===== src/rtl/ram_arbiter_if.sv =====
// Requester-side handshake bundle for one port of the RAM arbiter.
// master = requester (CPU or DMA), slave = arbiter.
interface ram_arbiter_if #(
  parameter int AW = 16,
  parameter int DW = 32
);
  logic          req;
  logic          we;
  logic [AW-1:0] addr;
  logic [DW-1:0] wdata;
  logic          gnt;
  logic          rvalid;
  logic [DW-1:0] rdata;

  modport master (output req, we, addr, wdata, input gnt, rvalid, rdata);
  modport slave  (input req, we, addr, wdata, output gnt, rvalid, rdata);
endinterface


===== src/rtl/ram_arbiter.sv =====
// Round-robin arbiter sharing one synchronous single-port RAM between the CPU
// load/store path and the RS232 loader DMA; read data returned in grant order.
module ram_arbiter #(
  parameter int AW = 16,
  parameter int DW = 32
) (
  input  logic          clk,
  input  logic          resetN,
  ram_arbiter_if.slave  cpu,
  ram_arbiter_if.slave  dma,
  output logic [AW-1:0] ram_addr,
  output logic [DW-1:0] ram_data,
  output logic          ram_rden,
  output logic          ram_wren,
  input  logic [DW-1:0] ram_q
);
  localparam logic OWN_CPU = 1'b0;
  localparam logic OWN_DMA = 1'b1;

  logic          last_gnt;
  logic          cpu_gnt, dma_gnt;
  logic          tag1_v, tag1_own;
  logic          tag2_v, tag2_own;
  logic          cpu_rvalid_q, dma_rvalid_q;
  logic [DW-1:0] cpu_rdata_q, dma_rdata_q;

  // On a tie the port that did not win last time goes first.
  always_comb begin
    cpu_gnt = resetN && cpu.req && (!dma.req || (last_gnt == OWN_DMA));
    dma_gnt = resetN && dma.req && (!cpu.req || (last_gnt == OWN_CPU));
  end

  assign cpu.gnt    = cpu_gnt;
  assign dma.gnt    = dma_gnt;
  assign cpu.rvalid = cpu_rvalid_q;
  assign dma.rvalid = dma_rvalid_q;
  assign cpu.rdata  = cpu_rdata_q;
  assign dma.rdata  = dma_rdata_q;

  always_ff @(posedge clk or negedge resetN) begin
    if (!resetN) begin
      last_gnt     <= OWN_DMA;
      ram_addr     <= '0;
      ram_data     <= '0;
      ram_rden     <= 1'b0;
      ram_wren     <= 1'b0;
      tag1_v       <= 1'b0;
      tag1_own     <= OWN_CPU;
      tag2_v       <= 1'b0;
      tag2_own     <= OWN_CPU;
      cpu_rvalid_q <= 1'b0;
      dma_rvalid_q <= 1'b0;
      cpu_rdata_q  <= '0;
      dma_rdata_q  <= '0;
    end else begin
      ram_rden <= 1'b0;
      ram_wren <= 1'b0;
      tag1_v   <= 1'b0;
      if (cpu_gnt) begin
        ram_addr <= cpu.addr;
        ram_data <= cpu.wdata;
        ram_wren <= cpu.we;
        ram_rden <= !cpu.we;
        tag1_v   <= !cpu.we;
        tag1_own <= OWN_CPU;
        last_gnt <= OWN_CPU;
      end else if (dma_gnt) begin
        ram_addr <= dma.addr;
        ram_data <= dma.wdata;
        ram_wren <= dma.we;
        ram_rden <= !dma.we;
        tag1_v   <= !dma.we;
        tag1_own <= OWN_DMA;
        last_gnt <= OWN_DMA;
      end

      // Stage 2 lines up with ram_q; its owner takes the data on this edge.
      tag2_v       <= tag1_v;
      tag2_own     <= tag1_own;
      cpu_rvalid_q <= tag2_v && (tag2_own == OWN_CPU);
      dma_rvalid_q <= tag2_v && (tag2_own == OWN_DMA);
      if (tag2_v && (tag2_own == OWN_CPU)) cpu_rdata_q <= ram_q;
      if (tag2_v && (tag2_own == OWN_DMA)) dma_rdata_q <= ram_q;
    end
  end
endmodule


===== src/flat_wrapper.sv =====
// flat-port wrapper written by rule: the top's interface ports become plain ports
module ram_arbiter_flat 
#(
  parameter int AW = 16,
  parameter int DW = 32
)
  (clk, resetN, ram_addr, ram_data, ram_rden, ram_wren, ram_q, cpu_req, cpu_we, cpu_addr, cpu_wdata, cpu_gnt, cpu_rvalid, cpu_rdata, dma_req, dma_we, dma_addr, dma_wdata, dma_gnt, dma_rvalid, dma_rdata);
  ram_arbiter_if #(.AW(AW), .DW(DW)) cpu_i ();
  ram_arbiter_if #(.AW(AW), .DW(DW)) dma_i ();
  input  logic clk;
  input  logic resetN;
  output logic [AW-1:0] ram_addr;
  output logic [DW-1:0] ram_data;
  output logic ram_rden;
  output logic ram_wren;
  input  logic [DW-1:0] ram_q;
  input wire logic [$bits(cpu_i.req)-1:0] cpu_req;
  input wire logic [$bits(cpu_i.we)-1:0] cpu_we;
  input wire logic [$bits(cpu_i.addr)-1:0] cpu_addr;
  input wire logic [$bits(cpu_i.wdata)-1:0] cpu_wdata;
  output wire logic [$bits(cpu_i.gnt)-1:0] cpu_gnt;
  output wire logic [$bits(cpu_i.rvalid)-1:0] cpu_rvalid;
  output wire logic [$bits(cpu_i.rdata)-1:0] cpu_rdata;
  input wire logic [$bits(dma_i.req)-1:0] dma_req;
  input wire logic [$bits(dma_i.we)-1:0] dma_we;
  input wire logic [$bits(dma_i.addr)-1:0] dma_addr;
  input wire logic [$bits(dma_i.wdata)-1:0] dma_wdata;
  output wire logic [$bits(dma_i.gnt)-1:0] dma_gnt;
  output wire logic [$bits(dma_i.rvalid)-1:0] dma_rvalid;
  output wire logic [$bits(dma_i.rdata)-1:0] dma_rdata;
  assign cpu_i.req = cpu_req;
  assign cpu_i.we = cpu_we;
  assign cpu_i.addr = cpu_addr;
  assign cpu_i.wdata = cpu_wdata;
  assign cpu_gnt = cpu_i.gnt;
  assign cpu_rvalid = cpu_i.rvalid;
  assign cpu_rdata = cpu_i.rdata;
  assign dma_i.req = dma_req;
  assign dma_i.we = dma_we;
  assign dma_i.addr = dma_addr;
  assign dma_i.wdata = dma_wdata;
  assign dma_gnt = dma_i.gnt;
  assign dma_rvalid = dma_i.rvalid;
  assign dma_rdata = dma_i.rdata;
  ram_arbiter #(.AW(AW), .DW(DW)) u_core (.clk(clk), .resetN(resetN), .cpu(cpu_i), .dma(dma_i), .ram_addr(ram_addr), .ram_data(ram_data), .ram_rden(ram_rden), .ram_wren(ram_wren), .ram_q(ram_q));
endmodule

===== config.mk =====
export PLATFORM = asap7
export DESIGN_NAME = ram_arbiter_flat
export DESIGN_NICKNAME = d
export VERILOG_FILES = /design/src/rtl/ram_arbiter_if.sv /design/src/rtl/ram_arbiter.sv /design/src/flat_wrapper.sv
export SDC_FILE = /design/constraint.sdc
export NUM_CORES = 1
export LEC_CHECK = 0
export ABC_CLOCK_PERIOD_IN_PS = 190
export BUFFER_PORTS_ARGS = -buffer_cell BUFx2_ASAP7_75t_R
export CORE_UTILIZATION = 30
export CORNER = TC
export CTS_CLUSTER_DIAMETER = 5
export DETAILED_ROUTE_END_ITERATION = 7
export MAX_ROUTING_LAYER = M5
export SYNTH_ARGS = -nofsm -noshare
export SYNTH_HDL_FRONTEND = slang
export SYNTH_SLANG_ARGS = --single-unit

===== constraint.sdc =====
# times in ps, capacitances in fF
create_clock -name clk -period 190 [get_ports clk]
set_clock_uncertainty 15 [all_clocks]
set_input_delay 19 -clock clk [delete_from_list [all_inputs] [get_ports clk]]
set_output_delay 19 -clock clk [all_outputs]
set_load 5 [all_outputs]

==> impl_metrics.tcl, run 1 <==
set metrics [dict create \
    dieHeight_um 19.00 \
    yosysTopAreaCell "DFFASRHQNx1" \
    wl_per_cell_um 2.025 \
    critical_path_class "reg2out" \
    use_m4 0.03721 \
    ys_seq_area_frac 0.5245 \
    h-tree-depth 4 \
    antenna_cells 0 \
    grt_pass1_wl_um 4469 \
    fillers 1362 \
    maxCapViolations 0 \
    status "finished, violations left" \
    die-area_um2 361.1 \
    finalCriticalPeriod_ps 265.3 \
    syn-cell-area_um2 86.74 \
    drt-initial-drc-count 218 \
    vias_per_cell 6.037 \
    yosysUniqueCellTypes 25 \
    cts_root_buf "BUFx4" \
    crit_path_max_fanout 2 \
    setup_violations 235 \
    ys_ff_latch 120 \
    multi_input_area_um2 33.04 \
    drtAntennaViolNets 0 \
    clock_sinks 120 \
    worstPathRequired_ps 156 \
    regArea_um2 45.49 \
    port_buffers 251 \
    dp_hpwl_um 1736 \
    tritoncts.num_buffers 17 \
    vias 9738 \
    dieWidth_um 19.00 \
    yosysTopAreaCellShare 0.5245 \
    power_leakage_nw 140.8 \
    gp_congestion 0.6065 \
    ir_worst_vdd_uv 6046 \
    worstSetupEndpointType "output pin" \
    use_m3 0.2015 \
    worst_pin_slew_ps 161.2 \
    drive_gt1_frac 0.5957 \
    start_util 0.3056 \
    yosys_warnings 1 \
    first_pass_iters 4 \
    syn_to_final_growth_pct 88.05 \
    row_count 62 \
    hold_class "in2async" \
    totalWireLength_um 3266 \
    dp_slack_ps -23.16 \
    cts.clk_slew.worst_paths_ps 16 \
    violations "negative hold slack, negative setup slack" \
    timing.fmax_ghz 3.769 \
    fin_crit_sh 1.396 \
    finalNonFillerCells 1613 \
    cts_buffer_depth 2 \
    clock_latency_ps 82 \
    ios 252 \
    rsz0062_at_grt "true" \
    power_density_nw_per_um2 20320 \
    grt_overflow 0 \
    netlist_instances 627 \
    cp-start-kind "flip-flop" \
    yosys-top-cells-area "DFFASRHQNx1 (52%), OR3x1 (10%), OA211x2 (6.6%), INVx1 (6.2%), AO21x1 (6.1%)" \
    use_m2 0.2164 \
    busiest_layer "M2" \
    drv_slew 0 \
    total_power_mw 3.315 \
    worstPathArrival_ps 231 \
    track_usage 0.1281 \
    grt_pass1_vias 8590 \
    layout.nets 1610 \
    dp_cells 1104 \
    whs_ps -0.01713 \
    setup_slack_ps -75.32 \
    core_region_area_um2 283.8 \
    drcViolationCount 0 \
    max-slew-margin-rel 0.4962 \
    tritoncts "built" \
    grt_max_degree 85 \
    hold_viol_final 1 \
    synth_area_per_cell_um2 0.1383 \
]
[layout make-up]
cell class,count,area share
clock inverters,10,0.005989
repair buffers,754,0.3930
clock buffers,22,0.02691
repair inverters,4,0.003397
multi-input cells,335,0.2026
flip-flops and latches,120,0.2789
well taps,124,0.02217
tie cells,120,0.03218
inverters,124,0.03495
[cells in the mapped netlist]
cell type and number:
AND2x2 30, AND2x4 1, AND3x1 33, AO21x1 60, AO21x2 4, AOI21x1 1, BUFx12f 2, BUFx2 31
BUFx3 5, BUFx4f 2, BUFx6f 7, DFFASRHQNx1 120, INVx1 122, INVx3 1, INVx4 1, NAND2x1 49
NAND2x2 1, NOR2x1 1, NOR2x2 2, OA211x2 49, OA21x2 2, OAI21x1 2, OR2x6 1, OR3x1 99
TIEHIx1 1
[registers in the layout, summed over array words and instances, names as in the netlist]
register and cells:
u_core.ram_wren 1, u_core.tag2_own 1, u_core.ram_rden 1, u_core.tag1_own 1, u_core.cpu.rvalid 1, u_core.last_gnt 1
u_core.cpu.rdata 32, u_core.ram_data 32, u_core.ram_addr 16, u_core.tag2_v 1, u_core.dma.rdata 32, u_core.dma.rvalid 1
[worst paths after layout]
check	start	end	slack, ps	cells after the start
worst min-delay path	resetN	u_core.dma.rdata[15]$_DFFE_PN0P_	-0.02	4
max in group asynchronous	resetN	u_core.ram_data[5]$_DFFE_PN0P_	96	4
worst max-delay path	u_core.last_gnt$_DFFE_PN1P_	dma_gnt	-75	3
worst max register to register	u_core.last_gnt$_DFFE_PN1P_	u_core.ram_addr[8]$_DFFE_PN0P_	-57	6
min in group clk	ram_q[20]	u_core.cpu.rdata[20]$_DFFE_PN0P_	2	6
worst min register to register	u_core.tag1_own$_DFFE_PN0P_	u_core.tag2_own$_DFF_PN0_	35	1
[layout by cell type, fill, tap and decap left out]
| master | Yosys | routed |
|---|---|---|
| BUFx2 | 31 | 463 |
| BUFx3 | 5 | 242 |
| DFFASRHQNx1 | 120 | 120 |
| TIEHIx1 | 1 | 120 |
| INVx1 | 122 | 118 |
| OR3x1 | 99 | 99 |
| AO21x1 | 60 | 60 |
| OA211x2 | 49 | 49 |
| NAND2x1 | 49 | 48 |
| AND3x1 | 33 | 33 |
| AND2x4 | 1 | 31 |
| BUFx6f | 7 | 26 |
| BUFx10 | 0 | 22 |
| BUFx12f | 2 | 18 |
| INVx5 | 0 | 5 |
| AO21x2 | 4 | 4 |
| INVx2 | 0 | 3 |
| INVx4 | 1 | 3 |
| INVx6 | 0 | 3 |
| INVx8 | 0 | 3 |
| BUFx4f | 2 | 3 |
| NAND2x2 | 1 | 2 |
| NOR2x2 | 2 | 2 |
| INVx3 | 1 | 2 |
| OAI21x1 | 2 | 2 |
| OA21x2 | 2 | 2 |
| BUFx4 | 0 | 2 |
| OR2x6 | 1 | 1 |
| INVx11 | 0 | 1 |
| NOR2x1 | 1 | 1 |
| AOI21x1 | 1 | 1 |
[stage by stage]
step / setup TNS [ps] / util / hold WS [ps] / area, um^2
5_1_grt: -8687 / 0.5746 / -1.434 / 163.1
2_1_floorplan: -1499 / - / -22.67 / 92.51
3_5_place_dp: -1897 / 0.3991 / 28.07 / 113.3
3_3_place_gp: -1659 / 0.3991 / 27.20 / 113.3
6_report: -6964 / 0.5746 / -0.01713 / 163.1
4_1_cts: -7163 / 0.5359 / -28.93 / 152.1
[metal layers]
| metal | vias to the layer above | routed length, um |
|---|---|---|
| M1 | 3597 | - |
| M2 | 5201 | 1131 |
| M3 | 812 | 1638 |
| M4 | 128 | 389 |
| M5 | 0 | 107 |
| M6 | 0 | 0 |
| M7 | - | 0 |
[worst max-delay path, cell delays in order, from the launching register on]
cell	delay [ps]
DFFASRHQNx1	65
BUFx3	25
OA211x2	35
BUFx6f	23
[logic make-up (layout without fill, tap and decap cells)]
| family | Yosys count | in the layout | share of synthesized area |
|---|---|---|---|
| and+or+nand+nor | 217 | 217 | 0.2226 |
| buffers and inverters | 171 | 914 | 0.1150 |
| DFF | 120 | 120 | 0.5245 |
| AOI/OAI and AO/OA | 118 | 118 | 0.1375 |
| other | 1 | 120 | 0.0005043 |
[timing repair]
| action | 4_1_cts | 5_1_grt |
|---|---|---|
| setup buffers | 89 | 40 |
| gates cloned | 13 | 7 |
| resized for setup | 218 | 31 |
| pin swaps | 51 | 30 |
| hold buffers | 249 | 82 |
| hold endpoints to repair | 228 | 44 |
| endpoints found under the setup margin | 232 | 236 |
[report_power, final]
| group | total (mW) | switching [mW] | internal [mW] |
|---|---|---|---|
| sequential | 0.930 | 0.0675 | 0.863 |
| combinational | 1.52 | 0.744 | 0.773 |
| clock | 0.867 | 0.360 | 0.506 |
| total | 3.31 | 1.17 | 2.14 |
Power figures use the tool's default switching activity.
==> inputs of run 2 (changes only) <==
Settings changed: MAX_ROUTING_LAYER M5 to default, SKIP_LAST_GASP from default to 1.
==> run 2 against run 1 <==
  * The run still ends with negative hold slack, negative setup slack unresolved
  * Sequential share of layout area fell by 0.17 points
  * Clock-buffer cell count rose by 2
  * Via count rose by 0.31%
  * Hold slack got worse by 0.19 ps
  * Global-route usage fell by 3.0 points
  * Combinational power barely moved
  * Utilization rose by 0.34 points
  * Die area did not move
  * Critical path type unchanged
  * Highest routed layer unchanged
==> impl_metrics.tcl, run 2 (synthesized netlist as in run 1, its figures left out) <==
set metrics [dict create \
    dp_hpwl_um 1728 \
    worstPathArrival_ps 230 \
    syn_to_final_growth_pct 89.18 \
    grt_overflow 0 \
    track_usage 0.09859 \
    totalWireLength_um 3229 \
    dieWidth_um 19.00 \
    tritoncts "built" \
    crit_buf_inv 2 \
    tritoncts.num_buffers 17 \
    vias 9768 \
    h-tree-depth 4 \
    grt_pass1_vias 8669 \
    gp_congestion 0.5523 \
    dp_slack_ps -21.99 \
    drcViolationCount 0 \
    grt_pass1_wl_um 4516 \
    grt_max_degree 85 \
    r2r_cells 7 \
    regArea_um2 45.49 \
    whs_ps -0.2034 \
    row_count 62 \
    status "finished, violations left" \
    max-slew-margin-rel 0.3804 \
    timing.fmax_ghz 3.785 \
    drive_gt1_frac 0.5950 \
    hold_viol_final 1 \
    reg2reg_slack_ps -66 \
    cp_top_family "flip-flops" \
    setup_violations 235 \
    cts_root_buf "BUFx4" \
    wl_per_cell_um 2.002 \
    ir_worst_vdd_uv 6376 \
    cts.clk_slew.worst_paths_ps 15 \
    power_density_nw_per_um2 19970 \
    worst_pin_slew_ps 198.3 \
    cpPeakStageDelay_ps 63 \
    final_common_cell "BUFx2" \
    tns_ps -7560 \
    finalCriticalPeriod_ps 264.2 \
    crit_path_max_fanout 2 \
    die-area_um2 361.1 \
    multi_input_area_um2 33.04 \
    dieHeight_um 19.00 \
    ios 252 \
    rsz0062_at_grt "true" \
    setup_slack_ps -74.20 \
    drtAntennaViolNets 0 \
    cp-start-kind "flip-flop" \
    drv_slew 0 \
    hold_class "in2async" \
    drt-initial-drc-count 271 \
    regToRegEndpoint "u_core.ram_addr[8]$_DFFE_PN0P_" \
    port_buffers 251 \
    r2r-start "u_core.last_gnt$_DFFE_PN1P_" \
    maxCapViolations 0 \
    layout.nets 1610 \
    fillers 1311 \
    clock_latency_ps 82 \
    first_pass_iters 4 \
    critical_path_class "reg2out" \
    start_util 0.3056 \
    power_leakage_nw 143.7 \
    mostFrequentLayoutCells "BUFx2 (464), BUFx3 (233), DFFASRHQNx1 (120), TIEHIx1 (120), INVx1 (119)" \
    clock_sinks 120 \
    violations "negative hold slack, negative setup slack" \
    vias_per_cell 6.056 \
    fin_crit_sh 1.391 \
    cts_buffer_depth 2 \
    crit_slowest_cell "DFFASRHQNx1" \
    crit_chain "BUFx3, OA211x2, BUFx6f" \
    worstPathRequired_ps 156 \
    worstSetupEndpointType "output pin" \
    core_region_area_um2 283.8 \
    antenna_cells 0 \
]
[run 2: cell types whose count changed in the layout (fill, tap and decap cells not counted), moves of 2 or more]
cell	delta
BUFx10	-3
BUFx12f	+4
BUFx3	-9
BUFx6f	+7
BUFx8	+3
INVx2	-2
INVx4	+2
INVx5	-3
INVx6	-2
[run 2: worst max path at each step]
stage | startpoint | end | slack [ps] | cells after the start
after floorplan | u_core.tag2_own$_DFF_PN0_ | u_core.dma.rdata[5]$_DFFE_PN0P_ | -18 | 6
after global placement | u_core.last_gnt$_DFFE_PN1P_ | u_core.ram_data[12]$_DFFE_PN0P_ | -20 | 4
after global routing | u_core.last_gnt$_DFFE_PN1P_ | dma_gnt | -84 | 3
final | u_core.last_gnt$_DFFE_PN1P_ | dma_gnt | -74 | 3
after CTS | u_core.last_gnt$_DFFE_PN1P_ | dma_gnt | -76 | 3
after detailed placement | u_core.last_gnt$_DFFE_PN1P_ | u_core.ram_wren$_DFF_PN0_ | -22 | 4
[run 2: area by class of cell]
class	instances	share of cell area
clock buffer	24	0.02710
clock inverter	8	0.004443
inverter	124	0.03474
multi-input combinational	335	0.2014
sequential	120	0.2772
tap	124	0.02204
tie	120	0.03199
timing repair buffer	754	0.3973
timing repair inverter	4	0.003821
[run 2: power by group]
| group | internal [mW] | total, mW | switching (mW) |
|---|---|---|---|
| logic | 0.774 | 1.52 | 0.744 |
| clock network | 0.494 | 0.829 | 0.335 |
| registers | 0.863 | 0.930 | 0.0667 |
[run 2: per-stage QoR]
stage            util  std cells  power (mW)  instance area (um^2)  hold slack, ps
2_1_floorplan       -        746       1.633                 92.51          -22.67
3_3_place_gp   0.4001       1106       1.947                 113.6           27.06
3_5_place_dp   0.4001       1106       1.950                 113.6           27.37
4_1_cts        0.5320       1483       3.128                 151.0          -29.57
5_1_grt        0.5781       1613       3.366                 164.1         -0.6733
6_report       0.5781       1613       3.276                 164.1         -0.2034
[run 2: worst reg2reg max path, stage by stage, from the launching register on]
cell	delay, ps
DFFASRHQNx1	63
AND2x4	28
BUFx6f	20
BUFx12f	20
BUFx6f	21
BUFx12f	17
OR3x1	28
OA211x2	35
[run 2: timing repair]
action / in CTS / in global routing
pin swaps: 39 / 77
resized for setup: 204 / 50
endpoints found under the hold margin: 215 / 44
setup endpoints to repair: 232 / 236
cloned: 15 / 8
setup buffers: 82 / 42
hold buffers: 248 / 82
[run 2: metal layers]
metal,GRT usage,up-vias,wire (um)
M7,0,-,0
M6,0,0,0
M5,0.03157,0,122
M4,0.04066,134,427
M3,0.1979,912,1582
M2,0.2134,5125,1097
M1,-,3597,-
==> inputs of run 3 (changes only) <==
Settings changed: BUFFER_PORTS_ARGS -buffer_cell BUFx2_ASAP7_75t_R to default, CORE_UTILIZATION 30 to 40, DONT_BUFFER_PORTS from default to 1.
==> run 3 against run 2 <==
  * The run still ends with negative hold slack, negative setup slack unresolved
  * Non-clock buffer count shrank 66
  * Sequential share of layout area rose by 1.1 points
  * First-iteration DRC count down 13%
  * Global-route usage increased by 1.6 points
  * Worst setup slack improved by 2.3 ps
  * Die area is 23% lower
  * Hold slack got worse by 4.0 ps
  * Critical path type unchanged
  * Largest cell class unchanged
  * Largest power group unchanged
  * Highest routed layer is now M7
==> impl_metrics.tcl, run 3 (synthesized netlist as in run 1, its figures left out) <==
set metrics [dict create \
    status "finished, violations left" \
    violations "negative hold slack, negative setup slack" \
    worstSetupEndpointType "output pin" \
    postPlaceCellArea_um2 99.89 \
    dieWidth_um 16.73 \
    cp_top_family "flip-flops" \
    hold_viol_final 7 \
    finalCriticalPeriod_ps 261.9 \
    totalWireLength_um 3553 \
    maxCapViolations 0 \
    design_area_um2 158.0 \
    multi_input_area_um2 33.04 \
    ir_worst_vdd_uv 9666 \
    start_util 0.4050 \
    h-tree-depth 4 \
    crit_path_max_fanout 2 \
    p_seq_frac 0.292 \
    busiest_layer "M3" \
    core_region_area_um2 214.2 \
    row_count 54 \
    grt_pass1_wl_um 4036 \
    rsz0062_at_grt "true" \
    power.switching_mw 1.167 \
    tritoncts "built" \
    vias 10060 \
    grt_pass1_vias 7872 \
    regArea_um2 45.49 \
    cp-start-kind "flip-flop" \
    pwr-share-comb 0.452 \
    dp_hpwl_um 1537 \
    crit_slowest_cell "DFFASRHQNx1" \
    timing.fmax_ghz 3.818 \
    hold_class "in2async" \
    dp_slack_ps -22.31 \
    clock_sinks 120 \
    use_m2 0.2305 \
    worst_pin_slew_ps 131.4 \
    tritoncts.num_buffers 17 \
    cts_root_buf "BUFx4" \
    fin_crit_sh 1.378 \
    crit_chain "BUFx3, OA211x2, BUFx6f" \
    power_density_nw_per_um2 20470 \
    first_pass_iters 4 \
    vias_per_cell 6.568 \
    drt-initial-drc-count 235 \
    final_common_cell "BUFx2" \
    ios 252 \
    worstPathArrival_ps 228 \
    antenna_cells 0 \
    cts.clk_slew.worst_paths_ps 16 \
    wl_m2_um 952 \
    setup_violations 234 \
    cts_buffer_depth 2 \
    gp_congestion 0.5781 \
    track_usage 0.1143 \
    fillers 769 \
    m4_length_um 502 \
    clock_latency_ps 82 \
    die-area_um2 279.7 \
    syn_to_final_growth_pct 82.13 \
    critical_path_class "reg2out" \
    grt_max_degree 122 \
    power.internal_mw 2.067 \
    tns_ps -6148 \
    use_m3 0.2408 \
    drv_slew 0 \
    mostFrequentLayoutCells "BUFx2 (457), BUFx3 (184), DFFASRHQNx1 (120), TIEHIx1 (120), OR3x1 (99)" \
    setup_slack_ps -71.89 \
    power_leakage_nw 136.4 \
    route.m3.wl_um 1859 \
    drcViolationCount 0 \
    crit_buf_inv 2 \
    cpPeakStageDelay_ps 63 \
    use_m4 0.04453 \
    dieHeight_um 16.73 \
    switching_share 0.3607 \
    layout.nets 1544 \
    grt_overflow 0 \
    whs_ps -4.211 \
    power_frac_clock 0.256 \
    drive_gt1_frac 0.6128 \
    worstPathRequired_ps 156 \
    max-slew-margin-rel 0.5893 \
    wl_per_cell_um 2.321 \
    port_buffers 0 \
    drtAntennaViolNets 0 \
]
## run 3: cell types whose count changed in the layout (fill, tap and decap cells not counted), moves of 3 or more
cell,delta
INVx6,+3
INVx1,-52
BUFx2,-7
INVx4,-4
BUFx3,-49
INVx2,+53
BUFx6f,-5
BUFx12f,-5
## run 3: worst paths after layout
path | start | endpoint | slack, ps | cells after the start
setup / recovery | u_core.last_gnt$_DFFE_PN1P_ | dma_gnt | -72 | 3
hold / removal | resetN | u_core.dma.rdata[19]$_DFFE_PN0P_ | -4 | 4
hold reg to reg | u_core.tag1_own$_DFFE_PN0P_ | u_core.tag2_own$_DFF_PN0_ | 37 | 1
setup reg to reg | u_core.last_gnt$_DFFE_PN1P_ | u_core.ram_data[24]$_DFFE_PN0P_ | -39 | 5
min in group clk | cpu_wdata[13] | u_core.ram_data[13]$_DFFE_PN0P_ | 3 | 5
max in group asynchronous | resetN | u_core.ram_data[26]$_DFFE_PN0P_ | 96 | 4
## run 3: repair_timing
item / CTS / global route
cloned: 14 / 5
hold buffers: 208 / 250
setup buffers: 87 / 33
endpoints found under the setup margin: 232 / 234
hold endpoints to repair: 236 / 231
pin swaps: 44 / 50
## run 3: cell type report
class / instances / area share
Multi-Input combinational cell: 335 / 0.2091
Tap cell: 108 / 0.01994
Tie cell: 120 / 0.03323
Clock buffer: 24 / 0.02787
Inverter: 124 / 0.04079
Sequential cell: 120 / 0.2880
Timing Repair inverter: 4 / 0.003323
Clock inverter: 8 / 0.004522
Timing Repair Buffer: 688 / 0.3732
## run 3: power by group through the flow
| stage | sequential, mW | clock (mW) | combinational (mW) |
|---|---|---|---|
| 2_1_floorplan | 0.938 | 0 | 0.695 |
| 6_report | 0.946 | 0.826 | 1.46 |
| 3_3_place_gp | 0.947 | 0 | 0.918 |
| 4_1_cts | 0.940 | 0.824 | 1.23 |
| 5_1_grt | 0.951 | 0.851 | 1.50 |
| 3_5_place_dp | 0.947 | 0 | 0.923 |
## run 3: worst reg2reg max path, stage delays in order, from the launching register on
cell	delay, ps
DFFASRHQNx1	63
AND2x4	29
BUFx12f	24
BUFx12f	24
OR3x1	34
OA211x2	37
## run 3: per-stage QoR
stage          utilization  std cells  power (mW)
2_1_floorplan            -        746       1.633
3_3_place_gp        0.4664        902       1.865
3_5_place_dp        0.4664        902       1.870
4_1_cts             0.6217       1243       2.991
5_1_grt             0.7377       1531       3.301
6_report            0.7377       1531       3.234
## run 3: per-layer routing
metal,vias up,part of all wire
M1,3465,-
M6,4,0
M4,236,0.14
M7,-,0.0017
M5,4,0.065
M3,1209,0.52
M2,5138,0.27
